The PDK used here is ASAP7 with modified .lib files: the timing, capacitance and power values were changed, while the .lef, .gds and wire RC files are unchanged. All results below are for the modified .lib, and differ from what the original PDK gives.

`config.mk`:
```
export PLATFORM = asap7
export DESIGN_NAME = uart3_rx
export DESIGN_NICKNAME = d
export VERILOG_FILES = /design/src/rtl/uart3_pkg.sv /design/src/rtl/uart3_rx_fifo.sv /design/src/rtl/uart3_rx.sv
export SDC_FILE = /design/constraint.sdc
export NUM_CORES = 1
export LEC_CHECK = 0
export BC_NLDM_LIB_FILES = /design/modified/asap7sc7p5t_AO_RVT_FF_nldm_211120.lib /design/modified/asap7sc7p5t_INVBUF_RVT_FF_nldm_220122.lib /design/modified/asap7sc7p5t_OA_RVT_FF_nldm_211120.lib /design/modified/asap7sc7p5t_SIMPLE_RVT_FF_nldm_211120.lib /design/modified/asap7sc7p5t_SEQ_RVT_FF_nldm_220123.lib
export BUFFER_PORTS_ARGS = -buffer_cell BUFx2_ASAP7_75t_R
export CAP_MARGIN = 20
export CORE_MARGIN = 1
export CORE_UTILIZATION = 60
export CORNER = BC
export CTS_BUF_LIST = BUFx16f_ASAP7_75t_R
export DETAILED_ROUTE_END_ITERATION = 10
export GPL_ROUTABILITY_DRIVEN = 0
export PLACE_DENSITY = 0.75
export SKIP_LAST_GASP = 1
export SYNTH_ARGS = -nofsm -noshare
export SYNTH_HDL_FRONTEND = slang
export SYNTH_SLANG_ARGS = --single-unit
```
`constraint.sdc`:
```
# times in ps, capacitances in fF
create_clock -name clk -period 900 [get_ports clk]
set_input_delay 90 -clock clk [delete_from_list [all_inputs] [get_ports clk]]
set_output_delay 90 -clock clk [all_outputs]
set_load 1 [all_outputs]
```
`src/rtl/uart3_pkg.sv`:
```
// Shared definitions for the uart3 receiver: parity modes, FSM states and
// the NCO increment calculation.
package uart3_pkg;

  localparam logic [1:0] PAR_NONE = 2'd0;
  localparam logic [1:0] PAR_ODD  = 2'd1;
  localparam logic [1:0] PAR_EVEN = 2'd2;

  typedef enum logic [2:0] {
    IDLE,
    START,
    DATA,
    PARITY,
    STOP,
    WAIT_HIGH
  } rx_state_e;

  // NCO increment: round(baud * 16 * 2^acc_w / clk_freq)
  function automatic longint unsigned calc_inc(input longint unsigned baud,
                                               input longint unsigned clk_freq,
                                               input int unsigned     acc_w);
    return (baud * 64'd16 * (64'd1 << acc_w) + clk_freq / 64'd2) / clk_freq;
  endfunction

endpackage

```
`src/rtl/uart3_rx_fifo.sv`:
```
// Synchronous first-word-fall-through FIFO with occupancy count and a sticky
// overflow flag. A push into a full FIFO is accepted only if a pop happens in
// the same cycle; a pop of an empty FIFO is ignored.
module uart3_rx_fifo #(
  parameter int unsigned WIDTH = 10,
  parameter int unsigned DEPTH = 16
) (
  input  logic                         clk,
  input  logic                         rst_n,
  input  logic                         push_i,
  input  logic [WIDTH-1:0]             wdata_i,
  input  logic                         pop_i,
  input  logic                         clr_ovf_i,
  output logic [WIDTH-1:0]             rdata_o,
  output logic                         empty_o,
  output logic                         full_o,
  output logic [$clog2(DEPTH+1)-1:0]   count_o,
  output logic                         overflow_o
);

  localparam int unsigned AW = $clog2(DEPTH);
  localparam int unsigned CW = $clog2(DEPTH + 1);

  logic [WIDTH-1:0] mem_q [DEPTH];
  logic [AW-1:0]    wr_ptr_q, rd_ptr_q;
  logic [CW-1:0]    count_q, count_d;
  logic             ovf_q, ovf_d;
  logic             do_push, do_pop;

  assign empty_o    = (count_q == '0);
  assign full_o     = (count_q == CW'(DEPTH));
  assign count_o    = count_q;
  assign overflow_o = ovf_q;
  assign rdata_o    = empty_o ? '0 : mem_q[rd_ptr_q];

  // Accept/ignore decisions, next occupancy and next overflow flag
  always_comb begin
    // NOTE: every variable gets a default first so no path leaves it unassigned and a latch is never inferred.
    count_d = count_q;
    ovf_d   = ovf_q;
    do_pop  = pop_i && !empty_o;
    do_push = push_i && (!full_o || do_pop);
    if (do_push && !do_pop) begin
      count_d = count_q + CW'(1);
    end else if (do_pop && !do_push) begin
      count_d = count_q - CW'(1);
    end
    if (clr_ovf_i) begin
      ovf_d = 1'b0;
    end
    if (push_i && full_o && !pop_i) begin
      ovf_d = 1'b1;
    end
  end

  // Pointer, count and flag registers
  always_ff @(posedge clk or negedge rst_n) begin
    // NOTE: sequential state uses non-blocking assignments so every flop samples pre-edge values.
    if (!rst_n) begin
      wr_ptr_q <= '0;
      rd_ptr_q <= '0;
      count_q  <= '0;
      ovf_q    <= 1'b0;
    end else begin
      if (do_push) wr_ptr_q <= wr_ptr_q + AW'(1);
      if (do_pop)  rd_ptr_q <= rd_ptr_q + AW'(1);
      count_q <= count_d;
      ovf_q   <= ovf_d;
    end
  end

  // Storage array write port
  always_ff @(posedge clk) begin
    // NOTE: the storage has no reset; entries are only visible once written, and rdata_o is forced to 0 while empty.
    if (do_push) begin
      mem_q[wr_ptr_q] <= wdata_i;
    end
  end

endmodule

```
`src/rtl/uart3_rx.sv`:
```
// 16x oversampled UART receiver with NCO bit clock, 3-sample majority vote,
// optional parity, 1 or 2 stop bits, break detection and a receive FIFO.
module uart3_rx
  import uart3_pkg::*;
#(
  parameter int unsigned DATA_BITS  = 8,
  parameter int unsigned STOP_BITS  = 1,
  parameter int unsigned BAUD       = 460800,
  parameter int unsigned CLK_FREQ   = 40000000,
  parameter int unsigned ACC_W      = 16,
  parameter int unsigned FIFO_DEPTH = 16
) (
  input  logic                              clk,
  input  logic                              rst,
  input  logic                              rx_enable,
  input  logic                              rx_in,
  input  logic [1:0]                        cfg_parity,
  input  logic                              rd_en,
  input  logic                              clr_overflow,
  output logic [DATA_BITS+1:0]              rd_data,
  output logic                              byte_rdy,
  output logic                              empty,
  output logic                              full,
  output logic [$clog2(FIFO_DEPTH+1)-1:0]   count,
  output logic                              overflow,
  output logic                              break_det
);

  localparam logic [ACC_W-1:0] INC =
    ACC_W'(calc_inc(64'(BAUD), 64'(CLK_FREQ), ACC_W));

  // Synchronizer, edge detector and NCO
  logic             sync1_q, rxs_q, rxs_prev_q;
  logic [ACC_W-1:0] acc_q, acc_d;
  logic             tick;

  // Frame state
  rx_state_e            state_q, state_d;
  logic [3:0]           os_cnt_q, os_cnt_d, os_nxt;
  logic [3:0]           bit_cnt_q, bit_cnt_d;
  logic [DATA_BITS-1:0] shift_q, shift_d;
  logic [1:0]           samp_q, samp_d;
  logic [1:0]           par_mode_q, par_mode_d;
  logic                 perr_q, perr_d, ferr_q, ferr_d, zero_q, zero_d;

  logic                 vote_tick, vote, par_en, par_exp, stop_ferr;
  logic                 push, brk;
  logic [DATA_BITS+1:0] push_data;

  // Carry out of the free-running accumulator is the 16x oversample tick
  assign {tick, acc_d} = {1'b0, acc_q} + {1'b0, INC};

  // Two-flop input synchronizer, edge-detect history and NCO accumulator
  always_ff @(posedge clk or negedge rst) begin
    if (!rst) begin
      sync1_q    <= 1'b1;
      rxs_q      <= 1'b1;
      rxs_prev_q <= 1'b1;
      acc_q      <= '0;
    end else begin
      sync1_q    <= rx_in;
      rxs_q      <= sync1_q;
      rxs_prev_q <= rxs_q;
      acc_q      <= acc_d;
    end
  end

  assign os_nxt    = os_cnt_q + 4'd1;
  assign vote_tick = tick && (os_nxt == 4'd9);
  assign vote      = (samp_q[0] & samp_q[1]) | (samp_q[0] & rxs_q) | (samp_q[1] & rxs_q);
  assign par_en    = (par_mode_q == PAR_ODD) || (par_mode_q == PAR_EVEN);
  assign par_exp   = (^shift_q) ^ (par_mode_q == PAR_ODD);
  assign stop_ferr = ferr_q | ~vote;
  assign push_data = {perr_q, stop_ferr, shift_q};

  // Receive FSM: next state, bit timing, shifting and push strobe
  always_comb begin
    state_d    = state_q;
    os_cnt_d   = os_cnt_q;
    bit_cnt_d  = bit_cnt_q;
    shift_d    = shift_q;
    samp_d     = samp_q;
    par_mode_d = par_mode_q;
    perr_d     = perr_q;
    ferr_d     = ferr_q;
    zero_d     = zero_q;
    push       = 1'b0;
    brk        = 1'b0;

    if (state_q != IDLE && tick) os_cnt_d = os_nxt;
    if (tick && os_nxt == 4'd7)  samp_d[0] = rxs_q;
    if (tick && os_nxt == 4'd8)  samp_d[1] = rxs_q;

    unique case (state_q)
      IDLE: begin
        par_mode_d = cfg_parity;
        if (rx_enable && rxs_prev_q && !rxs_q) begin
          state_d   = START;
          os_cnt_d  = 4'd0;
          bit_cnt_d = 4'd0;
          perr_d    = 1'b0;
          ferr_d    = 1'b0;
          zero_d    = 1'b1;
        end
      end
      START: begin
        if (vote_tick) state_d = vote ? IDLE : DATA;
      end
      DATA: begin
        if (vote_tick) begin
          shift_d = {vote, shift_q[DATA_BITS-1:1]};
          zero_d  = zero_q & ~vote;
          if (bit_cnt_q == 4'(DATA_BITS - 1)) begin
            bit_cnt_d = 4'd0;
            state_d   = par_en ? PARITY : STOP;
          end else begin
            bit_cnt_d = bit_cnt_q + 4'd1;
          end
        end
      end
      PARITY: begin
        if (vote_tick) begin
          perr_d  = (vote != par_exp);
          zero_d  = zero_q & ~vote;
          state_d = STOP;
        end
      end
      STOP: begin
        if (vote_tick) begin
          ferr_d = stop_ferr;
          zero_d = zero_q & ~vote;
          if (bit_cnt_q == 4'(STOP_BITS - 1)) begin
            push    = 1'b1;
            brk     = zero_q & ~vote;
            state_d = stop_ferr ? WAIT_HIGH : IDLE;
          end else begin
            bit_cnt_d = bit_cnt_q + 4'd1;
          end
        end
      end
      WAIT_HIGH: begin
        if (rxs_q) state_d = IDLE;
      end
      default: state_d = IDLE;
    endcase

    // Disabling the receiver abandons any frame in progress without a push
    if (!rx_enable && state_q != IDLE) begin
      state_d = IDLE;
      push    = 1'b0;
      brk     = 1'b0;
    end
  end

  // Frame state registers
  always_ff @(posedge clk or negedge rst) begin
    if (!rst) begin
      state_q    <= IDLE;
      os_cnt_q   <= 4'd0;
      bit_cnt_q  <= 4'd0;
      shift_q    <= '0;
      samp_q     <= 2'b11;
      par_mode_q <= PAR_NONE;
      perr_q     <= 1'b0;
      ferr_q     <= 1'b0;
      zero_q     <= 1'b0;
    end else begin
      state_q    <= state_d;
      os_cnt_q   <= os_cnt_d;
      bit_cnt_q  <= bit_cnt_d;
      shift_q    <= shift_d;
      samp_q     <= samp_d;
      par_mode_q <= par_mode_d;
      perr_q     <= perr_d;
      ferr_q     <= ferr_d;
      zero_q     <= zero_d;
    end
  end

  assign break_det = brk;
  assign byte_rdy  = ~empty;

  uart3_rx_fifo #(
    .WIDTH (DATA_BITS + 2),
    .DEPTH (FIFO_DEPTH)
  ) u_fifo (
    .clk        (clk),
    .rst_n      (rst),
    .push_i     (push),
    .wdata_i    (push_data),
    .pop_i      (rd_en),
    .clr_ovf_i  (clr_overflow),
    .rdata_o    (rd_data),
    .empty_o    (empty),
    .full_o     (full),
    .count_o    (count),
    .overflow_o (overflow)
  );

endmodule

```
`asap7_excerpts/config.mk`:
```
# Some lines of asap7/config.mk
# The design's config.mk overrides what is set with ?=.
export DONT_USE_CELLS          = *x1p*_ASAP7* *xp*_ASAP7*
export DONT_USE_CELLS          += SDF* ICG*
export IO_PLACER_H             ?= M4
export IO_PLACER_V             ?= M5
export MIN_ROUTING_LAYER       ?= M2
export MIN_CLK_ROUTING_LAYER   ?= M4
export MAX_ROUTING_LAYER       ?= M7
```
`asap7_excerpts/tech.lef`:
```
# Some lines of asap7/lef/asap7_tech_1x_201209.lef
LAYER M1
  TYPE ROUTING ;
  DIRECTION VERTICAL ;
  PITCH 0.036 ;
  WIDTH 0.018 ;
END M1
LAYER M2
  TYPE ROUTING ;
  DIRECTION HORIZONTAL ;
  WIDTH 0.018 ;
  PITCH 0.045 0.036 ;
END M2
LAYER M3
  TYPE ROUTING ;
  DIRECTION VERTICAL ;
  PITCH 0.036 ;
  WIDTH 0.018 ;
END M3
LAYER M4
  TYPE ROUTING ;
  DIRECTION HORIZONTAL ;
  PITCH 0.048 ;
  WIDTH 0.024 ;
END M4
LAYER M5
  TYPE ROUTING ;
  DIRECTION VERTICAL ;
  PITCH 0.048 ;
  WIDTH 0.024 ;
END M5
LAYER M6
  TYPE ROUTING ;
  DIRECTION HORIZONTAL ;
  PITCH 0.064 ;
  WIDTH 0.032 ;
END M6
LAYER M7
  TYPE ROUTING ;
  DIRECTION VERTICAL ;
  PITCH 0.064 ;
  WIDTH 0.032 ;
  TYPE ROUTING ;
  DIRECTION VERTICAL ;
END M7
# Some lines of asap7/lef/asap7sc7p5t_28_R_1x_220121a.lef
SITE asap7sc7p5t
  CLASS CORE ;
  SIZE 0.054 BY 0.270 ;
END asap7sc7p5t
```
`asap7_excerpts/setRC.tcl`:
```
# Some lines of asap7/setRC.tcl
# kohm/um and fF/um, for estimates until the routed wires are extracted.
set_layer_rc -layer M2 -resistance 4.62311E-02 -capacitance 1.84542E-01
set_layer_rc -layer M3 -resistance 3.63251E-02 -capacitance 1.53955E-01
set_layer_rc -layer M4 -resistance 2.03083E-02 -capacitance 1.89434E-01
set_layer_rc -layer M5 -resistance 1.93005E-02 -capacitance 1.71593E-01
set_layer_rc -layer M6 -resistance 1.18619E-02 -capacitance 1.76146E-01
set_layer_rc -layer M7 -resistance 1.25311E-02 -capacitance 1.47030E-01
set_wire_rc -signal -resistance 3.23151E-02 -capacitance 1.73323E-01
set_wire_rc -clock -resistance 5.13971E-02 -capacitance 1.44549E-01
```
`asap7_excerpts/modified/cells.lib`:
```
/* Modified .lib (not the original ASAP7 values) */
/* Excerpt of the modified library that the flow read. Cells: for some kinds of gate, the type with
   the most instances after synthesis (run 1). Some cells of the worst setup path after layout (run
   1) are included. Delay tables are given for some arcs of that path, cut to the rows and columns
   near its slews and loads. Further tables are examples, with their first few index points only.
   All files have the units and conditions of the first. Other cells, attributes and tables are
   omitted. */
/* /design/modified/asap7sc7p5t_AO_RVT_FF_nldm_211120.lib (modified) */
library (asap7sc7p5t_AO_RVT_FF_nldm_211120) {
  delay_model : table_lookup;
  capacitive_load_unit (1,ff);
  leakage_power_unit : "1pW";
  time_unit : "1ps";
  voltage_unit : "1V";
  nom_voltage : 0.77;
  lu_table_template (delay_template_7x7_x1) {
    variable_1 : input_net_transition;
    variable_2 : total_output_net_capacitance;
  }
  power_lut_template (power_template_7x7_x1) {
    variable_1 : input_transition_time;
    variable_2 : total_output_net_capacitance;
  }
  cell (AOI21x1_ASAP7_75t_R) {
    area : 0.11664;
    leakage_power () {
      value : 70.2896;
    }
    pin (Y) {
      direction : output;
      function : "(!A1 * !B) + (!A2 * !B)";
      timing () {
        related_pin : "A1";
        timing_sense : negative_unate;
        timing_type : combinational;
        cell_rise (delay_template_7x7_x1) {
          index_1 ("5, 10, 20");
          index_2 ("0.36, 0.72, 1.44");
          values ( \
            "8.11667, 9.52594, 12.2111", \
            "9.39536, 10.962, 13.6937", \
            "11.1448, 12.9488, 16.1694" \
          );
        }
      }
      internal_power () {
        related_pin : "B";
        when : "(!A1 * !A2)";
        rise_power (power_template_7x7_x1) {
          index_1 ("5, 10, 20");
          index_2 ("0.36, 0.72");
          values ( \
            "0.272832, 0.276849", \
            "0.268241, 0.270469", \
            "0.271806, 0.272604" \
          );
        }
      }
    }
    pin (A1) {
      direction : input;
      capacitance : 1.25219;
      rise_capacitance : 1.23551;
      fall_capacitance : 1.25219;
    }
    pin (A2) {
      direction : input;
      capacitance : 1.10067;
      rise_capacitance : 1.09973;
      fall_capacitance : 1.10067;
    }
    pin (B) {
      direction : input;
      capacitance : 1.25404;
      rise_capacitance : 1.25404;
      fall_capacitance : 1.25152;
    }
  }
}
/* /design/modified/asap7sc7p5t_INVBUF_RVT_FF_nldm_220122.lib (modified) */
library (asap7sc7p5t_INVBUF_RVT_FF_nldm_211120) {
  lu_table_template (delay_template_7x7_x1) {
    variable_1 : input_net_transition;
    variable_2 : total_output_net_capacitance;
  }
  cell (BUFx2_ASAP7_75t_R) {
    area : 0.0729;
    leakage_power () {
      value : 92.1973;
    }
    pin (Y) {
      direction : output;
      function : "A";
      timing () {
        related_pin : "A";
        timing_sense : positive_unate;
        timing_type : combinational;
        cell_fall (delay_template_7x7_x1) {
          index_1 ("5, 10");
          index_2 ("1.44, 2.88");
          values ( \
            "11.7877, 13.7328", \
            "13.229, 15.1757" \
          );
        }
      }
    }
    pin (A) {
      direction : input;
      capacitance : 0.657828;
      rise_capacitance : 0.657828;
      fall_capacitance : 0.657445;
    }
  }
  cell (BUFx6f_ASAP7_75t_R) {
    area : 0.1458;
    pin (Y) {
      direction : output;
      function : "A";
      timing () {
        related_pin : "A";
        timing_sense : positive_unate;
        timing_type : combinational;
        cell_fall (delay_template_7x7_x1) {
          index_1 ("80, 160, 320");
          index_2 ("46.08, 92.16, 184.32");
          values ( \
            "40.8721, 56.9549, 88.8853", \
            "49.1518, 65.1322, 97.0649", \
            "61.3965, 77.4395, 109.353" \
          );
        }
      }
    }
    pin (A) {
      direction : input;
      capacitance : 1.5198;
      rise_capacitance : 1.5198;
      fall_capacitance : 1.51577;
    }
  }
  cell (INVx1_ASAP7_75t_R) {
    area : 0.04374;
    leakage_power () {
      value : 20.222;
    }
    pin (Y) {
      direction : output;
      function : "!A";
      timing () {
        related_pin : "A";
        timing_sense : negative_unate;
        timing_type : combinational;
        cell_rise (delay_template_7x7_x1) {
          index_1 ("5, 10, 20");
          index_2 ("0.72, 1.44, 2.88");
          values ( \
            "6.8984, 9.52142, 14.6577", \
            "8.86151, 11.755, 16.8682", \
            "11.6397, 15.4832, 21.5396" \
          );
        }
      }
    }
    pin (A) {
      direction : input;
      capacitance : 0.64953;
      rise_capacitance : 0.649494;
      fall_capacitance : 0.64953;
    }
  }
}
/* /design/modified/asap7sc7p5t_OA_RVT_FF_nldm_211120.lib (modified) */
library (asap7sc7p5t_OA_RVT_FF_nldm_211120) {
  lu_table_template (delay_template_7x7_x1) {
    variable_1 : input_net_transition;
    variable_2 : total_output_net_capacitance;
  }
  cell (OA211x2_ASAP7_75t_R) {
    area : 0.11664;
    leakage_power () {
      value : 126.35;
    }
    pin (Y) {
      direction : output;
      function : "(A1 * B * C) + (A2 * B * C)";
    }
    pin (A1) {
      direction : input;
      capacitance : 0.568224;
      rise_capacitance : 0.563471;
      fall_capacitance : 0.568224;
    }
    pin (A2) {
      direction : input;
      capacitance : 0.59894;
      rise_capacitance : 0.59857;
      fall_capacitance : 0.59894;
    }
    pin (B) {
      direction : input;
      capacitance : 0.458868;
      rise_capacitance : 0.458868;
      fall_capacitance : 0.451806;
    }
    pin (C) {
      direction : input;
      capacitance : 0.469624;
      rise_capacitance : 0.469624;
      fall_capacitance : 0.461099;
    }
  }
  cell (OA21x2_ASAP7_75t_R) {
    area : 0.10206;
    pin (Y) {
      direction : output;
      function : "(A1 * B) + (A2 * B)";
      timing () {
        related_pin : "A2";
        timing_sense : positive_unate;
        timing_type : combinational;
        cell_fall (delay_template_7x7_x1) {
          index_1 ("10, 20");
          index_2 ("1.44, 2.88");
          values ( \
            "17.0077, 19.2714", \
            "19.7977, 22.0722" \
          );
        }
      }
    }
    pin (A1) {
      direction : input;
      capacitance : 0.649275;
      rise_capacitance : 0.640626;
      fall_capacitance : 0.649275;
    }
    pin (A2) {
      direction : input;
      capacitance : 0.680915;
      rise_capacitance : 0.680915;
      fall_capacitance : 0.680842;
    }
    pin (B) {
      direction : input;
      capacitance : 0.668137;
      rise_capacitance : 0.668137;
      fall_capacitance : 0.660715;
    }
  }
}
/* /design/modified/asap7sc7p5t_SIMPLE_RVT_FF_nldm_211120.lib (modified) */
library (asap7sc7p5t_SIMPLE_RVT_FF_nldm_250407) {
  lu_table_template (delay_template_7x7) {
    variable_1 : input_net_transition;
    variable_2 : total_output_net_capacitance;
  }
  power_lut_template (power_template_7x7) {
    variable_1 : input_transition_time;
    variable_2 : total_output_net_capacitance;
  }
  cell (AND2x2_ASAP7_75t_R) {
    area : 0.08748;
    cell_leakage_power : 53.9198;
    leakage_power () {
      value : 53.9198;
    }
    pin (Y) {
      direction : output;
      function : "(A * B)";
      internal_power () {
        related_pin : "B";
        rise_power (power_template_7x7) {
          index_1 ("5, 10, 20");
          index_2 ("1.44, 2.88");
          values ( \
            "0.531276, 0.549017", \
            "0.523243, 0.53875", \
            "0.513133, 0.522725" \
          );
        }
      }
    }
    pin (A) {
      direction : input;
      capacitance : 0.520285;
      rise_capacitance : 0.520285;
      fall_capacitance : 0.509897;
    }
    pin (B) {
      direction : input;
      capacitance : 0.53085;
      rise_capacitance : 0.530048;
      fall_capacitance : 0.53085;
    }
  }
  cell (AND3x1_ASAP7_75t_R) {
    area : 0.08748;
    pin (Y) {
      direction : output;
      function : "(A * B * C)";
      timing () {
        related_pin : "C";
        timing_sense : positive_unate;
        timing_type : combinational;
        cell_fall (delay_template_7x7) {
          index_1 ("10, 20, 40");
          index_2 ("0.72, 1.44, 2.88");
          values ( \
            "15.7232, 18.0644, 22.31", \
            "19.1695, 21.5495, 25.8329", \
            "24.0109, 26.477, 30.832" \
          );
        }
      }
    }
    pin (A) {
      direction : input;
      capacitance : 0.601056;
      rise_capacitance : 0.600228;
      fall_capacitance : 0.601056;
    }
    pin (B) {
      direction : input;
      capacitance : 0.563451;
      rise_capacitance : 0.563451;
      fall_capacitance : 0.553174;
    }
    pin (C) {
      direction : input;
      capacitance : 0.593784;
      rise_capacitance : 0.593784;
      fall_capacitance : 0.5828;
    }
  }
  cell (FAx1_ASAP7_75t_R) {
    area : 0.20412;
    cell_leakage_power : 107.618;
    leakage_power () {
      value : 107.618;
    }
    pin (CON) {
      direction : output;
      function : "(!A * !B) + (!A * !CI) + (!B * !CI)";
      timing () {
        related_pin : "A";
        timing_sense : negative_unate;
        timing_type : combinational;
        cell_rise (delay_template_7x7) {
          index_1 ("5, 10, 20");
          index_2 ("0.72, 1.44");
          values ( \
            "15.1698, 19.2521", \
            "16.6324, 20.7284", \
            "19.308, 23.4038" \
          );
        }
      }
    }
    pin (SN) {
      direction : output;
      function : "(A * B * !CI) + (A * !B * CI) + (!A * B * CI) + (!A * !B * !CI)";
    }
    pin (A) {
      direction : input;
      capacitance : 2.47237;
      rise_capacitance : 2.47237;
      fall_capacitance : 2.47009;
    }
    pin (B) {
      direction : input;
      capacitance : 2.7128;
      rise_capacitance : 2.70884;
      fall_capacitance : 2.7128;
    }
    pin (CI) {
      direction : input;
      capacitance : 1.99806;
      rise_capacitance : 1.99534;
      fall_capacitance : 1.99806;
    }
  }
  cell (NAND2x1_ASAP7_75t_R) {
    area : 0.08748;
    cell_leakage_power : 52.5764;
    leakage_power () {
      value : 52.5764;
    }
    pin (Y) {
      direction : output;
      function : "(!A) + (!B)";
      timing () {
        related_pin : "A";
        timing_sense : negative_unate;
        timing_type : combinational;
        cell_rise (delay_template_7x7) {
          index_1 ("5, 10");
          index_2 ("0.72, 1.44, 2.88");
          values ( \
            "6.82435, 8.58634, 12.0114", \
            "8.2667, 10.0392, 13.4876" \
          );
        }
      }
    }
    pin (A) {
      direction : input;
      capacitance : 1.00345;
      rise_capacitance : 1.00345;
      fall_capacitance : 0.972138;
    }
    pin (B) {
      direction : input;
      capacitance : 1.00491;
      rise_capacitance : 1.00341;
      fall_capacitance : 1.00491;
    }
  }
  cell (NOR2x1_ASAP7_75t_R) {
    area : 0.08748;
    cell_leakage_power : 53.6713;
    leakage_power () {
      value : 53.6713;
    }
    pin (Y) {
      direction : output;
      function : "(!A * !B)";
      timing () {
        related_pin : "A";
        timing_sense : negative_unate;
        timing_type : combinational;
        cell_rise (delay_template_7x7) {
          index_1 ("5, 10, 20");
          index_2 ("0.72, 1.44");
          values ( \
            "6.72714, 8.60009", \
            "7.93548, 9.86821", \
            "9.49221, 11.7966" \
          );
        }
      }
    }
    pin (A) {
      direction : input;
      capacitance : 1.31822;
      rise_capacitance : 1.27383;
      fall_capacitance : 1.31822;
    }
    pin (B) {
      direction : input;
      capacitance : 1.33607;
      rise_capacitance : 1.33607;
      fall_capacitance : 1.3337;
    }
  }
  cell (OR3x1_ASAP7_75t_R) {
    area : 0.08748;
    cell_leakage_power : 64.0699;
    leakage_power () {
      value : 64.0699;
    }
    pin (Y) {
      direction : output;
      function : "(A) + (B) + (C)";
      timing () {
        related_pin : "C";
        timing_sense : positive_unate;
        timing_type : combinational;
        cell_fall (delay_template_7x7) {
          index_1 ("10, 20, 40, 80");
          index_2 ("0.72, 1.44");
          values ( \
            "20.0135, 22.5026", \
            "21.6651, 24.1428", \
            "24.1397, 26.6992", \
            "28.0027, 30.6668" \
          );
        }
      }
    }
    pin (A) {
      direction : input;
      capacitance : 0.810582;
      rise_capacitance : 0.810582;
      fall_capacitance : 0.809059;
    }
    pin (B) {
      direction : input;
      capacitance : 0.760352;
      rise_capacitance : 0.74581;
      fall_capacitance : 0.760352;
    }
    pin (C) {
      direction : input;
      capacitance : 0.801372;
      rise_capacitance : 0.785122;
      fall_capacitance : 0.801372;
    }
  }
  cell (TIEHIx1_ASAP7_75t_R) {
    area : 0.04374;
    cell_leakage_power : 1.01187;
    leakage_power () {
      value : 1.01187;
    }
    pin (H) {
      direction : output;
      function : "1";
    }
  }
  cell (XNOR2x2_ASAP7_75t_R) {
    area : 0.16038;
    cell_leakage_power : 115.774;
    leakage_power () {
      value : 115.774;
    }
    pin (Y) {
      direction : output;
      function : "(A * B) + (!A * !B)";
      timing () {
        related_pin : "A";
        timing_sense : non_unate;
        timing_type : combinational;
        cell_rise (delay_template_7x7) {
          index_1 ("5, 10");
          index_2 ("1.44, 2.88");
          values ( \
            "20.9427, 23.2327", \
            "22.1096, 24.4051" \
          );
        }
      }
    }
    pin (A) {
      direction : input;
      capacitance : 1.12553;
      rise_capacitance : 1.11886;
      fall_capacitance : 1.12553;
    }
    pin (B) {
      direction : input;
      capacitance : 1.05491;
      rise_capacitance : 1.05491;
      fall_capacitance : 0.954946;
    }
  }
}
/* /design/modified/asap7sc7p5t_SEQ_RVT_FF_nldm_220123.lib (modified) */
library (asap7sc7p5t_SEQ_RVT_FF_nldm_220123) {
  lu_table_template (delay_template_7x7) {
    variable_1 : input_net_transition;
    variable_2 : total_output_net_capacitance;
  }
  power_lut_template (passive_power_template_7x1) {
    variable_1 : input_transition_time;
  }
  cell (DFFASRHQNx1_ASAP7_75t_R) {
    area : 0.37908;
    pin (QN) {
      direction : output;
      function : "IQN";
      timing () {
        related_pin : "CLK";
        timing_sense : non_unate;
        timing_type : rising_edge;
        cell_fall (delay_template_7x7) {
          index_1 ("5, 10, 20");
          index_2 ("11.52, 23.04, 46.08");
          values ( \
            "90.6264, 125.57, 193.099", \
            "92.5597, 127.473, 194.977", \
            "96.0907, 130.997, 198.46" \
          );
        }
      }
    }
    pin (CLK) {
      direction : input;
      capacitance : 0.583656;
      rise_capacitance : 0.583656;
      fall_capacitance : 0.583431;
    }
    pin (D) {
      direction : input;
      capacitance : 0.723178;
      rise_capacitance : 0.723178;
      fall_capacitance : 0.719793;
    }
    pin (RESETN) {
      direction : input;
      capacitance : 0.931374;
      rise_capacitance : 0.931374;
      fall_capacitance : 0.928351;
    }
    pin (SETN) {
      direction : input;
      capacitance : 1.35077;
      rise_capacitance : 1.34805;
      fall_capacitance : 1.35077;
    }
    ff (IQN,IQNN) {
      clear : "!SETN";
      clocked_on : "CLK";
      next_state : "!D";
      preset : "!RESETN";
    }
  }
  cell (DFFHQNx1_ASAP7_75t_R) {
    area : 0.2916;
    leakage_power () {
      value : 111.517;
    }
    pin (QN) {
      direction : output;
      function : "IQN";
    }
    pin (CLK) {
      direction : input;
      capacitance : 0.605532;
      rise_capacitance : 0.600241;
      fall_capacitance : 0.605532;
      internal_power () {
        when : "(!D * !QN)";
        fall_power (passive_power_template_7x1) {
          index_1 ("5, 10");
          values ( \
            "0.722639, 0.716806" \
          );
        }
      }
    }
    pin (D) {
      direction : input;
      capacitance : 0.720766;
      rise_capacitance : 0.720766;
      fall_capacitance : 0.718337;
    }
    ff (IQN,IQNN) {
      clocked_on : "CLK";
      next_state : "!D";
    }
  }
}
```
# results with the modified .lib
* Word-level counts from Yosys, hierarchy flattened
Memories as Yosys holds them, arrays and structs flattened. Cells that the tools add are included.
Operators by class: $add $sub $neg 7, $mul 0, div/mod/pow operators 0, $lt $le $gt $ge 0, equality and inequality tests 27, shift operators 0, multiplexer cells 45, bitwise logic cells 10, reductions and logical operators 40
Operators with widths (count):
- $mux W3 | 11
- $mux W4 | 8
- $ne A3 B3 Y1 const B | 8
- $pmux W3 S6 | 1
- $add A16 B14 Y17 const B | 1
- $mux W1 | 17
- $add A4 B1 Y4 const B | 4
- $logic_and A1 B1 Y1 | 13
- $pmux W4 S3 | 1
- $mux W10 | 1
- $mux W5 | 2
- $ne A2 B2 Y1 const B | 5
- $reduce_bool A2 Y1 | 5
- $reduce_and A3 Y1 | 3
- $eq A4 B3 Y1 const B | 2
- $eq A4 B4 Y1 const B | 2
- $reduce_and A8 Y1 | 1
- $reduce_xor A8 Y1 | 1
- $logic_not A1 Y1 | 7
- $eq A3 B2 Y1 const B | 2
- $eq A3 B3 Y1 const B | 2
- $pmux W1 S2 | 3
- $reduce_bool A3 Y1 | 2
- $add A5 B1 Y5 const B | 1
- other kinds (19) | 26
Word-level totals: register bits 59, latch bits 0, bits in writable memories 160, memory bits (read-only) 0, output and inout bits 20, logic and storage cells 148, memories 1
Memories:
- u_fifo.mem_q | depth 16, width 10, read ports 1, clocked after Yosys merged registers in 0, write ports 1, RTL line uart3_rx_fifo.sv:24 | logic [WIDTH-1:0] mem_q [DEPTH];

* Longest topological paths before layout
Gate-level depths: netlist (run 1).
depth in word-level cells 11, depth in mapped cells 13, mapped depth without buffers 11

* Cells and area by module
A second synthesis (run 1) with hierarchy kept.
Unflattened totals: cell total of the unflattened synthesis 1119, area total of the unflattened synthesis 151.967 um^2
Modules (own cells, without submodules):
- uart3_rx_fifo | instances 1, cells each 893, area each 118.127 um^2, seq. area each 51.963 um^2
- uart3_rx | instances 1, cells each 226, area each 33.840 um^2, seq. area each 15.542 um^2

* Worst setup path after synthesis (run 1)
No wires, ideal clock.
kind flip-flop to flip-flop, start register acc_q[4], end register u_fifo.count_q[4], in the netlist u_fifo.count_o[4], setup time 18.5 ps, data arrival time 376.1 ps, data required time 881.5 ps, slack 505.4 ps, cell stages (with the launch flop) 14, buffers on the path 2, clock period less this slack 394.6 ps, cells stage by stage DFFASRHQNx1 > AO211x2 > AO21x1 > BUFx3 > AOI21x1 > AND3x1 > BUFx2 > AND2x2 > FAx1 > INVx1 > OR3x1 > OR5x1 > AO22x1 > XNOR2x2
Between the ends: word-level cells in the longest chain between the ends 9, elaborated cells on any way between the ends 11, classes of those cells add/sub: 1; mux: 4; reduce/logical: 6
Ends and longest elaborated chain:
- start, declared | RTL line uart3_rx.sv:34 | logic [ACC_W-1:0] acc_q, acc_d;
- start signal, assigned | RTL line uart3_rx.sv:59 | acc_q <= '0;
- start signal, assigned | RTL line uart3_rx.sv:64 | acc_q <= acc_d;
- $add A16 B14 Y17 (*) | RTL line uart3_rx.sv:51 | assign {tick, acc_d} = {1'b0, acc_q} + {1'b0, INC};
- $logic_and A1 B1 Y1 (*) | RTL line uart3_rx.sv:69 | assign vote_tick = tick && (os_nxt == 4'd9);
- $mux W1 (*) | RTL line uart3_rx.sv:129 | if (vote_tick) begin
- $mux W1 (*) | RTL line uart3_rx.sv:94 | unique case (state_q)
- $mux W1 (*) | RTL line uart3_rx.sv:148 | if (!rx_enable && state_q != IDLE) begin
- $logic_and A1 B1 Y1 (*) | RTL line uart3_rx_fifo.sv:42 | do_push = push_i && (!full_o || do_pop);
- $logic_not A1 Y1 | RTL line uart3_rx_fifo.sv:45 | end else if (do_pop && !do_push) begin
- $logic_and A1 B1 Y1 | RTL line uart3_rx_fifo.sv:45
- $reduce_bool A2 Y1 (no source line)
- end signal, assigned | RTL line uart3_rx_fifo.sv:67 | count_q <= count_d;
- end, declared | RTL line uart3_rx_fifo.sv:26 | logic [CW-1:0] count_q, count_d;
Mark *: on every way between the ends. The rest lies on a longest branch, timed or not. A chain may end at the register's enable or synchronous reset.

* Worst setup path after layout (run 1)
start register u_fifo.rd_ptr_q[0], end output rd_data[4]
Between the ends: word-level cells in the longest chain between the ends 2
Ends and longest elaborated chain:
- start, declared | RTL line uart3_rx_fifo.sv:25 | logic [AW-1:0] wr_ptr_q, rd_ptr_q;
- start signal, assigned | RTL line uart3_rx_fifo.sv:66 | if (do_pop) rd_ptr_q <= rd_ptr_q + AW'(1);
- $mem_v2 Z16 W10
- $mux W10 | RTL line uart3_rx_fifo.sv:34 | assign rdata_o = empty_o ? '0 : mem_q[rd_ptr_q];
- end, declared | RTL line uart3_rx.sv:20 | output logic [DATA_BITS+1:0] rd_data,
No other way between the ends.

* Use of the excerpt's cells after synthesis (run 1)
Cells by type:
- AND2x2 | count 164, total area 14.347 um^2
- DFFHQNx1 | count 160, total area 46.656 um^2
- AOI21x1 | count 157, total area 18.312 um^2
- NAND2x1 | count 123, total area 10.760 um^2
- INVx1 | count 111, total area 4.855 um^2
- BUFx2 | count 94, total area 6.853 um^2
- OA211x2 | count 82, total area 9.564 um^2
- DFFASRHQNx1 | count 55, total area 20.849 um^2
- OR3x1 | count 53, total area 4.636 um^2
- AND3x1 | count 50, total area 4.374 um^2
- OA21x2 | count 34, total area 3.470 um^2
- XNOR2x2 | count 27, total area 4.330 um^2
- NOR2x1 | count 20, total area 1.750 um^2
- BUFx6f | count 2, total area 0.292 um^2
- FAx1 | count 1, total area 0.204 um^2
- TIEHIx1 | count 1, total area 0.044 um^2
- types not in the excerpt (22) | count 93, total area 10.833 um^2
- all cells | count 1227, total area 162.130 um^2

* Cell delays on the worst setup path of the routed design (run 1)
With extracted wires. A load is pins plus wire; the timer also models wire resistance, so a delay can differ from the table's value at that load.
Launch: kind flip-flop to output port, launch clock arrival 47.8 ps
Arc by arc:
- DFFASRHQNx1 | pins CLK->QN, edge in and out rise->fall, wire delay to the input 0.0 ps, input transition 12.8 ps, output load 19.54 fF, arc delay 116.6 ps
- BUFx6f | pins A->Y, edge in and out fall->fall, wire delay to the input 1.2 ps, input transition 140.3 ps, output load 134.75 fF, arc delay 41.2 ps
- OA211x2 | pins A2->Y, edge in and out fall->fall, wire delay to the input 174.8 ps, input transition 550.0 ps, output load 2.94 fF, arc delay 93.5 ps
- OR3x1 | pins C->Y, edge in and out fall->fall, wire delay to the input 1.1 ps, input transition 25.2 ps, output load 0.65 fF, arc delay 22.0 ps
- AND3x1 | pins C->Y, edge in and out fall->fall, wire delay to the input 0.0 ps, input transition 11.5 ps, output load 0.84 fF, arc delay 16.6 ps
- OA21x2 | pins A2->Y, edge in and out fall->fall, wire delay to the input 0.1 ps, input transition 10.6 ps, output load 0.79 fF, arc delay 16.1 ps
- BUFx2 | pins A->Y, edge in and out fall->fall, wire delay to the input 0.1 ps, input transition 7.1 ps, output load 1.24 fF, arc delay 12.1 ps
At the end point: data arrival time 543.6 ps, data required time 810.0 ps, slack 266.4 ps

# results with the modified .lib
==> metrics.json, run 1 <==
{
  "place.port_buffers": {"value": 27},
  "cts_resized": {"value": 0},
  "cts_hold_repair.buffers": {"value": 0},
  "clk_path_buf_depth": {"value": 3},
  "global_route_total_usage_across_every_layer": {"value": 0.110},
  "power_per_unit_of_standard_cell_area": {"value": 7520, "unit": "mW/mm^2"},
  "netlist_area": {"value": 162, "unit": "um^2"},
  "avgSynthCellArea": {"value": 0.132, "unit": "um^2"},
  "num-nets-final": {"value": 1242},
  "drtPass1Iterations": {"value": 4},
  "ff2ff_setup_slack": {"value": 424, "unit": "ps"},
  "route.detailed.wl_per_inst": {"value": 2.31, "unit": "um"},
  "violations_in_the_final_reports": {"value": "max-slew violations"},
  "worstSkewPairLatency": {"value": 51, "unit": "ps"},
  "final.min_clock_period": {"value": 634, "unit": "ps"},
  "die_height": {"value": 18.4, "unit": "um"},
  "num-fill-cells": {"value": 1375},
  "drt_iter0_markers": {"value": 321},
  "postRouteAntennaNets": {"value": 0},
  "min_path_type": {"value": "input port to flip-flop"},
  "grt_first_pass_wirelength": {"value": 4.88, "unit": "mm"},
  "max-cap-violations": {"value": 0},
  "worst_ep_required": {"value": 810, "unit": "ps"},
  "top_level_ports": {"value": 28},
  "async_reset_ff_frac": {"value": 0.256},
  "initial_utilization": {"value": 0.612},
  "post_drt_via_cell_ratio": {"value": 7.66},
  "detail_route.wirelength": {"value": 3.14, "unit": "mm"},
  "vdd_ir_drop_max": {"value": 0.00572, "unit": "V"},
  "fin_setup_tns": {"value": 0, "unit": "ps"},
  "worstRegToRegCells": {"value": 11},
  "startpoint_type": {"value": "flip-flop"},
  "regToRegStartpoint": {"value": "acc_q[4]"},
  "grt_start_max_net_pins": {"value": 145},
  "multiInputGateArea": {"value": 82.3, "unit": "um^2"},
  "synth.distinct_cells": {"value": 38},
  "syn2layout_area_growth": {"value": 4.21, "unit": "%"},
  "numCtsBuffers": {"value": 13},
  "die_area": {"value": 340, "unit": "um^2"},
  "power.internal": {"value": 822, "unit": "uW"},
  "synth_sequential_area_ratio": {"value": 0.416},
  "p_clk_frac": {"value": 0.280},
  "routed-via-count": {"value": 10412},
  "number_of_global_route_vias_before_repair": {"value": 9206},
  "cts_setup_buffers": {"value": 0},
  "power.static_leakage": {"value": 0.0858, "unit": "uW"},
  "clkTransAtPathRegs": {"value": 17, "unit": "ps"},
  "globalRouteOverflowTotal": {"value": 0},
  "dp_hpwl": {"value": 2.09, "unit": "mm"},
  "cts_htree_levels": {"value": 1},
  "timing.final.max_slew_violations": {"value": 104},
  "clock.fmax": {"value": 1.58, "unit": "GHz"},
  "run_status": {"value": "complete, but fails checks"},
  "critPathArrivalTime": {"value": 544, "unit": "ps"},
  "period_share": {"value": 0.704},
  "drc": {"value": 0},
  "layout.area.seq": {"value": 67.5, "unit": "um^2"},
  "timing.clock.skew": {"value": 7.07, "unit": "ps"},
  "comb_power_share": {"value": 0.388},
  "layout-drive-gt1-share": {"value": 0.307},
  "antenna-diode-count": {"value": 0},
  "ctsRootBufferMaster": {"value": "BUFx16f_ASAP7_75t_R"},
  "worstSetupPathType": {"value": "flip-flop to output pin"},
  "cp_max_fo": {"value": 144},
  "fp-row-count": {"value": 60},
  "most_frequently_used_flop_master_after_synthesis": {"value": "DFFHQNx1_ASAP7_75t_R"},
  "total_switching_power": {"value": 448, "unit": "uW"},
  "cts_tree": {"value": "built"},
  "crit-reg2reg-capture": {"value": "u_fifo.count_o[4]"},
  "syn_inst": {"value": 1227},
  "power.sequential.fraction": {"value": 0.332},
  "crit_path_start": {"value": "u_fifo.rd_ptr_q[0]"},
  "timing_hold_violations_final": {"value": 0},
  "endpoint_kind": {"value": "output pin"},
  "worstMarginPinSlew": {"value": 562, "unit": "ps"},
  "die_w": {"value": 18.4, "unit": "um"},
  "crit_end": {"value": "rd_data[4]"},
  "grt_setup_unrepaired": {"value": "false"},
  "hold_depth": {"value": 1},
  "yosys_warnings": {"value": 1},
  "pre_cts_slack": {"value": 432, "unit": "ps"},
  "clock_sinks": {"value": 215},
  "core": {"value": 265, "unit": "um^2"},
  "maxSlewHeadroom": {"value": -0.756},
  "synth.ff_latch_count": {"value": 215},
  "final.setup.worst_slack": {"value": 266, "unit": "ps"},
  "switching_share": {"value": 0.353},
  "timing.final.setup_violations": {"value": 0}
}
[state kept, by name, indices dropped and copies added, names as in the netlist]
signal,cells
acc_q,12
bit_cnt_q,4
ferr_q,1
os_cnt_q,4
par_mode_q,2
perr_q,1
rxs_prev_q,1
rxs_q,1
samp_q,2
shift_q,8
state_q,3
sync1_q,1
u_fifo.count_o,5
u_fifo.mem_q,160
u_fifo.overflow_o,1
u_fifo.rd_ptr_q,4
u_fifo.wr_ptr_q,4
zero_q,1
[layout make-up]
| type | count | area share |
|---|---|---|
| inverters | 112 | 0.0291 |
| multi-input cells | 801 | 0.487 |
| clock inverters | 9 | 0.00820 |
| tie cells | 55 | 0.0142 |
| clock buffers | 13 | 0.0247 |
| repair buffers | 35 | 0.0161 |
| well taps | 120 | 0.0207 |
| flip-flops and latches | 215 | 0.400 |
[critical path, cell delays in order, from the launching register on]
cell and delay, ps:
DFFASRHQNx1_ASAP7_75t_R 117, BUFx6f_ASAP7_75t_R 41, OA211x2_ASAP7_75t_R 94, OR3x1_ASAP7_75t_R 22, AND3x1_ASAP7_75t_R 17, OA21x2_ASAP7_75t_R 16
BUFx2_ASAP7_75t_R 12
[how the worst min path moves through the flow]
stage,startpoint,to
4_1_cts,rx_in,sync1_q
5_1_grt,rx_in,sync1_q
3_5_place_dp,sync1_q,rxs_q
2_1_floorplan,sync1_q,rxs_q
6_report,rx_in,sync1_q
3_3_place_gp,sync1_q,rxs_q
[through the flow]
step | total power (uW) | utilization | area (um^2) | hold WS [ps] | cells
2_1_floorplan | 861 | - | 164 | 40.5 | 1281
3_3_place_gp | 920 | 0.616 | 163 | 41.7 | 1338
3_5_place_dp | 921 | 0.616 | 163 | 42.3 | 1338
4_1_cts | 1270 | 0.637 | 169 | 30.7 | 1360
5_1_grt | 1300 | 0.637 | 169 | 29.6 | 1360
6_report | 1270 | 0.637 | 169 | 31.2 | 1360
[cells by family (layout without fill, tap and decap cells)]
group | Yosys count | count (layout) | share of synthesized area
xor+xnor | 31 | 31 | 0.0307
flops | 215 | 215 | 0.416
other cells | 1 | 55 | 0.000270
compound gates | 313 | 313 | 0.223
buf+inv | 210 | 169 | 0.0754
simple gates | 456 | 456 | 0.253
fa+ha+maj | 1 | 1 | 0.00126
[synthesized netlist by cell type, types with 4 or more instances]
master	instances	area share
AND2x2_ASAP7_75t_R	164	0.088
AND3x1_ASAP7_75t_R	50	0.027
AND4x1_ASAP7_75t_R	4	0.0025
AO211x2_ASAP7_75t_R	4	0.0058
AO21x1_ASAP7_75t_R	20	0.011
AOI21x1_ASAP7_75t_R	157	0.11
BUFx2_ASAP7_75t_R	94	0.042
DFFASRHQNx1_ASAP7_75t_R	55	0.13
DFFHQNx1_ASAP7_75t_R	160	0.29
INVx1_ASAP7_75t_R	111	0.030
NAND2x1_ASAP7_75t_R	123	0.066
NOR2x1_ASAP7_75t_R	20	0.011
OA211x2_ASAP7_75t_R	82	0.059
OA21x2_ASAP7_75t_R	34	0.021
OAI21x1_ASAP7_75t_R	6	0.0043
OR2x2_ASAP7_75t_R	4	0.0022
OR3x1_ASAP7_75t_R	53	0.029
OR4x1_ASAP7_75t_R	15	0.0094
OR5x1_ASAP7_75t_R	13	0.0094
XNOR2x2_ASAP7_75t_R	27	0.027
XOR2x2_ASAP7_75t_R	4	0.0040
[power groups by stage]
stage	registers, uW	clock network, uW	logic, uW
floorplan	403	0	458
global placement	433	0	487
detailed placement	433	0	489
CTS	422	356	489
global route	424	366	507
finish	422	356	492
[layer usage]
metal	up-vias	wire, um	track usage
M4	42	308	0.0196
M1	4038	-	-
M5	0	35	0.0121
M3	547	1580	0.230
M2	5785	1220	0.273
M7	-	0	0
M6	0	0	0
[cells in the final DEF, fill, tap and decap left out, types with 15 or more instances in the layout]
master,Yosys,routed
NAND2x1_ASAP7_75t_R,123,123
AO21x1_ASAP7_75t_R,20,20
BUFx2_ASAP7_75t_R,94,27
OR3x1_ASAP7_75t_R,53,53
OA21x2_ASAP7_75t_R,34,34
AND3x1_ASAP7_75t_R,50,50
DFFASRHQNx1_ASAP7_75t_R,55,55
AOI21x1_ASAP7_75t_R,157,157
OA211x2_ASAP7_75t_R,82,82
OR4x1_ASAP7_75t_R,15,15
INVx1_ASAP7_75t_R,111,113
DFFHQNx1_ASAP7_75t_R,160,160
NOR2x1_ASAP7_75t_R,20,20
XNOR2x2_ASAP7_75t_R,27,27
AND2x2_ASAP7_75t_R,164,164
TIEHIx1_ASAP7_75t_R,1,55
(Power assumes the default switching activity.)
==> run 2, diff against run 1 <==
CORE_UTILIZATION = 57   (was 60)
clock period = 530 ps   (was 900 ps; I/O delays follow)
# results with the modified .lib
==> metrics.json, run 2 (same netlist as run 1, synthesis figures left out) <==
{
  "power.internal": {"value": 1410, "unit": "uW"},
  "max-cap-violations": {"value": 0},
  "mostFrequentLayoutCells": {"value": "164 x AND2x2_ASAP7_75t_R, 160 x DFFHQNx1_ASAP7_75t_R, 157 x AOI21x1_ASAP7_75t_R"},
  "grt_setup_unrepaired": {"value": "false"},
  "critPathArrivalTime": {"value": 482, "unit": "ps"},
  "grt_start_max_net_pins": {"value": 81},
  "cts_resized": {"value": 0},
  "cts_hold_repair.buffers": {"value": 1},
  "crit_path_start": {"value": "acc_q[4]"},
  "top_level_ports": {"value": 28},
  "route.detailed.wl_per_inst": {"value": 2.26, "unit": "um"},
  "detail_route.wirelength": {"value": 3.11, "unit": "mm"},
  "antenna-diode-count": {"value": 0},
  "syn2layout_area_growth": {"value": 4.41, "unit": "%"},
  "cts_setup_buffers": {"value": 0},
  "power_per_unit_of_standard_cell_area": {"value": 12800, "unit": "mW/mm^2"},
  "ctsRootBufferMaster": {"value": "BUFx16f_ASAP7_75t_R"},
  "ff2ff_setup_slack": {"value": 76, "unit": "ps"},
  "number_of_global_route_vias_before_repair": {"value": 9416},
  "clock.fmax": {"value": 2.20, "unit": "GHz"},
  "run_status": {"value": "finished clean"},
  "post-route-cell-area": {"value": 169, "unit": "um^2"},
  "timing_hold_violations_final": {"value": 0},
  "globalRouteOverflowTotal": {"value": 0},
  "drtPass1Iterations": {"value": 4},
  "cp_top_family": {"value": "compound AO/OA/AOI/OAI gates"},
  "power.static_leakage": {"value": 0.0868, "unit": "uW"},
  "total_switching_power": {"value": 758, "unit": "uW"},
  "regToRegStartpoint": {"value": "acc_q[4]"},
  "clk_path_buf_depth": {"value": 3},
  "endpoint_kind": {"value": "flip-flop"},
  "post_drt_via_cell_ratio": {"value": 7.70},
  "mostFrequentLayoutCell": {"value": "AND2x2_ASAP7_75t_R"},
  "worstSetupPathType": {"value": "flip-flop to flip-flop"},
  "crit_end": {"value": "u_fifo.count_o[4]"},
  "core": {"value": 281, "unit": "um^2"},
  "global_route_total_usage_across_every_layer": {"value": 0.105},
  "dpl_cell_area": {"value": 164, "unit": "um^2"},
  "timing.clock.skew": {"value": 5.97, "unit": "ps"},
  "die_height": {"value": 18.9, "unit": "um"},
  "timing.final.max_slew_violations": {"value": 0},
  "numCtsBuffers": {"value": 13},
  "power.sequential.fraction": {"value": 0.320},
  "route.layer.m2.wl": {"value": 1.21, "unit": "mm"},
  "cts_htree_levels": {"value": 1},
  "fp-row-count": {"value": 62},
  "worstRegToRegCells": {"value": 12},
  "crit_cells": {"value": 12},
  "place.port_buffers": {"value": 27},
  "worstSkewPairLatency": {"value": 48, "unit": "ps"},
  "pre_cts_slack": {"value": 84.6, "unit": "ps"},
  "largest_reg_flops": {"value": 160},
  "clkTransAtPathRegs": {"value": 13, "unit": "ps"},
  "die_w": {"value": 18.9, "unit": "um"},
  "num-fill-cells": {"value": 1481},
  "worst-path-buf-inv": {"value": 2},
  "grt_first_pass_wirelength": {"value": 4.88, "unit": "mm"},
  "timing.final.setup_violations": {"value": 0},
  "drt_iter0_markers": {"value": 283},
  "m3_wirelength": {"value": 1.49, "unit": "mm"},
  "num-nets-final": {"value": 1251},
  "crit-reg2reg-capture": {"value": "u_fifo.count_o[4]"},
  "routed-via-count": {"value": 10571},
  "final.min_clock_period": {"value": 454, "unit": "ps"},
  "worstMarginPinSlew": {"value": 249, "unit": "ps"},
  "worst_ep_required": {"value": 558, "unit": "ps"},
  "switching_share": {"value": 0.350},
  "dp_hpwl": {"value": 2.03, "unit": "mm"},
  "drc": {"value": 0},
  "period_share": {"value": 0.856},
  "startpoint_type": {"value": "flip-flop"},
  "initial_utilization": {"value": 0.577},
  "comb_power_share": {"value": 0.403},
  "layout-drive-gt1-share": {"value": 0.313},
  "maxSlewHeadroom": {"value": 0.223},
  "vdd_ir_drop_max": {"value": 0.00438, "unit": "V"},
  "biggest_regs": {"value": "u_fifo.mem_q x160, acc_q x12, shift_q x8"},
  "die_area": {"value": 356, "unit": "um^2"},
  "worst_path_max_delay_cell": {"value": "DFFASRHQNx1_ASAP7_75t_R"},
  "worst_path_largest_cell_delay": {"value": 70, "unit": "ps"},
  "fin_setup_tns": {"value": 0, "unit": "ps"},
  "routed-wl-m4": {"value": 332, "unit": "um"},
  "clock_sinks": {"value": 215},
  "cp_max_fo": {"value": 15},
  "crit_chain": {"value": "AO211x2 -> AO21x1 -> AOI21x1 -> BUFx3 -> AND3x1 -> AND2x2 -> FAx1 -> INVx1 -> OR3x1 -> OR5x1 -> AO22x1 -> XNOR2x2"},
  "largest_register": {"value": "u_fifo.mem_q"},
  "cts_tree": {"value": "built"},
  "p_clk_frac": {"value": 0.278},
  "min_path_type": {"value": "input port to flip-flop"},
  "final.setup.worst_slack": {"value": 76.3, "unit": "ps"},
  "postRouteAntennaNets": {"value": 0}
}
-- run 2: cell types whose count changed in the layout (fill, tap and decap cells not counted), sizes merged --
cell     before  now
CKINVDC       3    0
INV         118  120
BUF          48   57
-- run 2: through the flow --
stage	utilization	power (uW)	cells	hold WS [ps]
after detailed placement	0.584	1580	1350	42.6
after global placement	0.584	1580	1350	42.1
after CTS	0.602	2170	1372	6.29
after global routing	0.602	2220	1372	6.07
final	0.602	2170	1372	9.94
after floorplan	-	1460	1281	20.5
-- run 2: worst min-delay path by stage --
| stage | from | end | slack (ps) | cells past startpoint |
|---|---|---|---|---|
| after detailed placement | sync1_q | rxs_q | 43 | 1 |
| final | rx_in | sync1_q | 10 | 2 |
| after global placement | sync1_q | rxs_q | 42 | 1 |
| after floorplan | rst | rxs_prev_q | 21 | 0 |
| after global routing | rx_in | sync1_q | 6 | 2 |
| after CTS | rx_in | sync1_q | 6 | 2 |
-- run 2: power by group through the flow --
stage / sequential, uW / combinational (uW) / clock [uW]
2_1_floorplan: 684 / 778 / 0
3_3_place_gp: 710 / 868 / 0
3_5_place_dp: 710 / 871 / 0
4_1_cts: 692 / 873 / 604
5_1_grt: 696 / 907 / 621
6_report: 692 / 873 / 602
-- run 2: final cells by class --
cell class	instances	area [um^2]	area share
tie	55	2.41	0.0142
sequential	215	67.5	0.399
timing repair buffer	44	3.50	0.0207
clock buffer	13	4.17	0.0246
tap	124	3.62	0.0214
clock inverter	8	0.831	0.00491
inverter	112	4.91	0.0290
multi-input combinational	801	82.3	0.486
-- run 2: metal layers --
metal | GRT usage | vias to the layer above | part of all wire
M1 | - | 4055 | -
M2 | 0.263 | 5855 | 0.39
M3 | 0.207 | 605 | 0.48
M4 | 0.0195 | 50 | 0.11
M5 | 0.0213 | 4 | 0.024
M6 | 0 | 2 | 0
M7 | 0 | - | 0
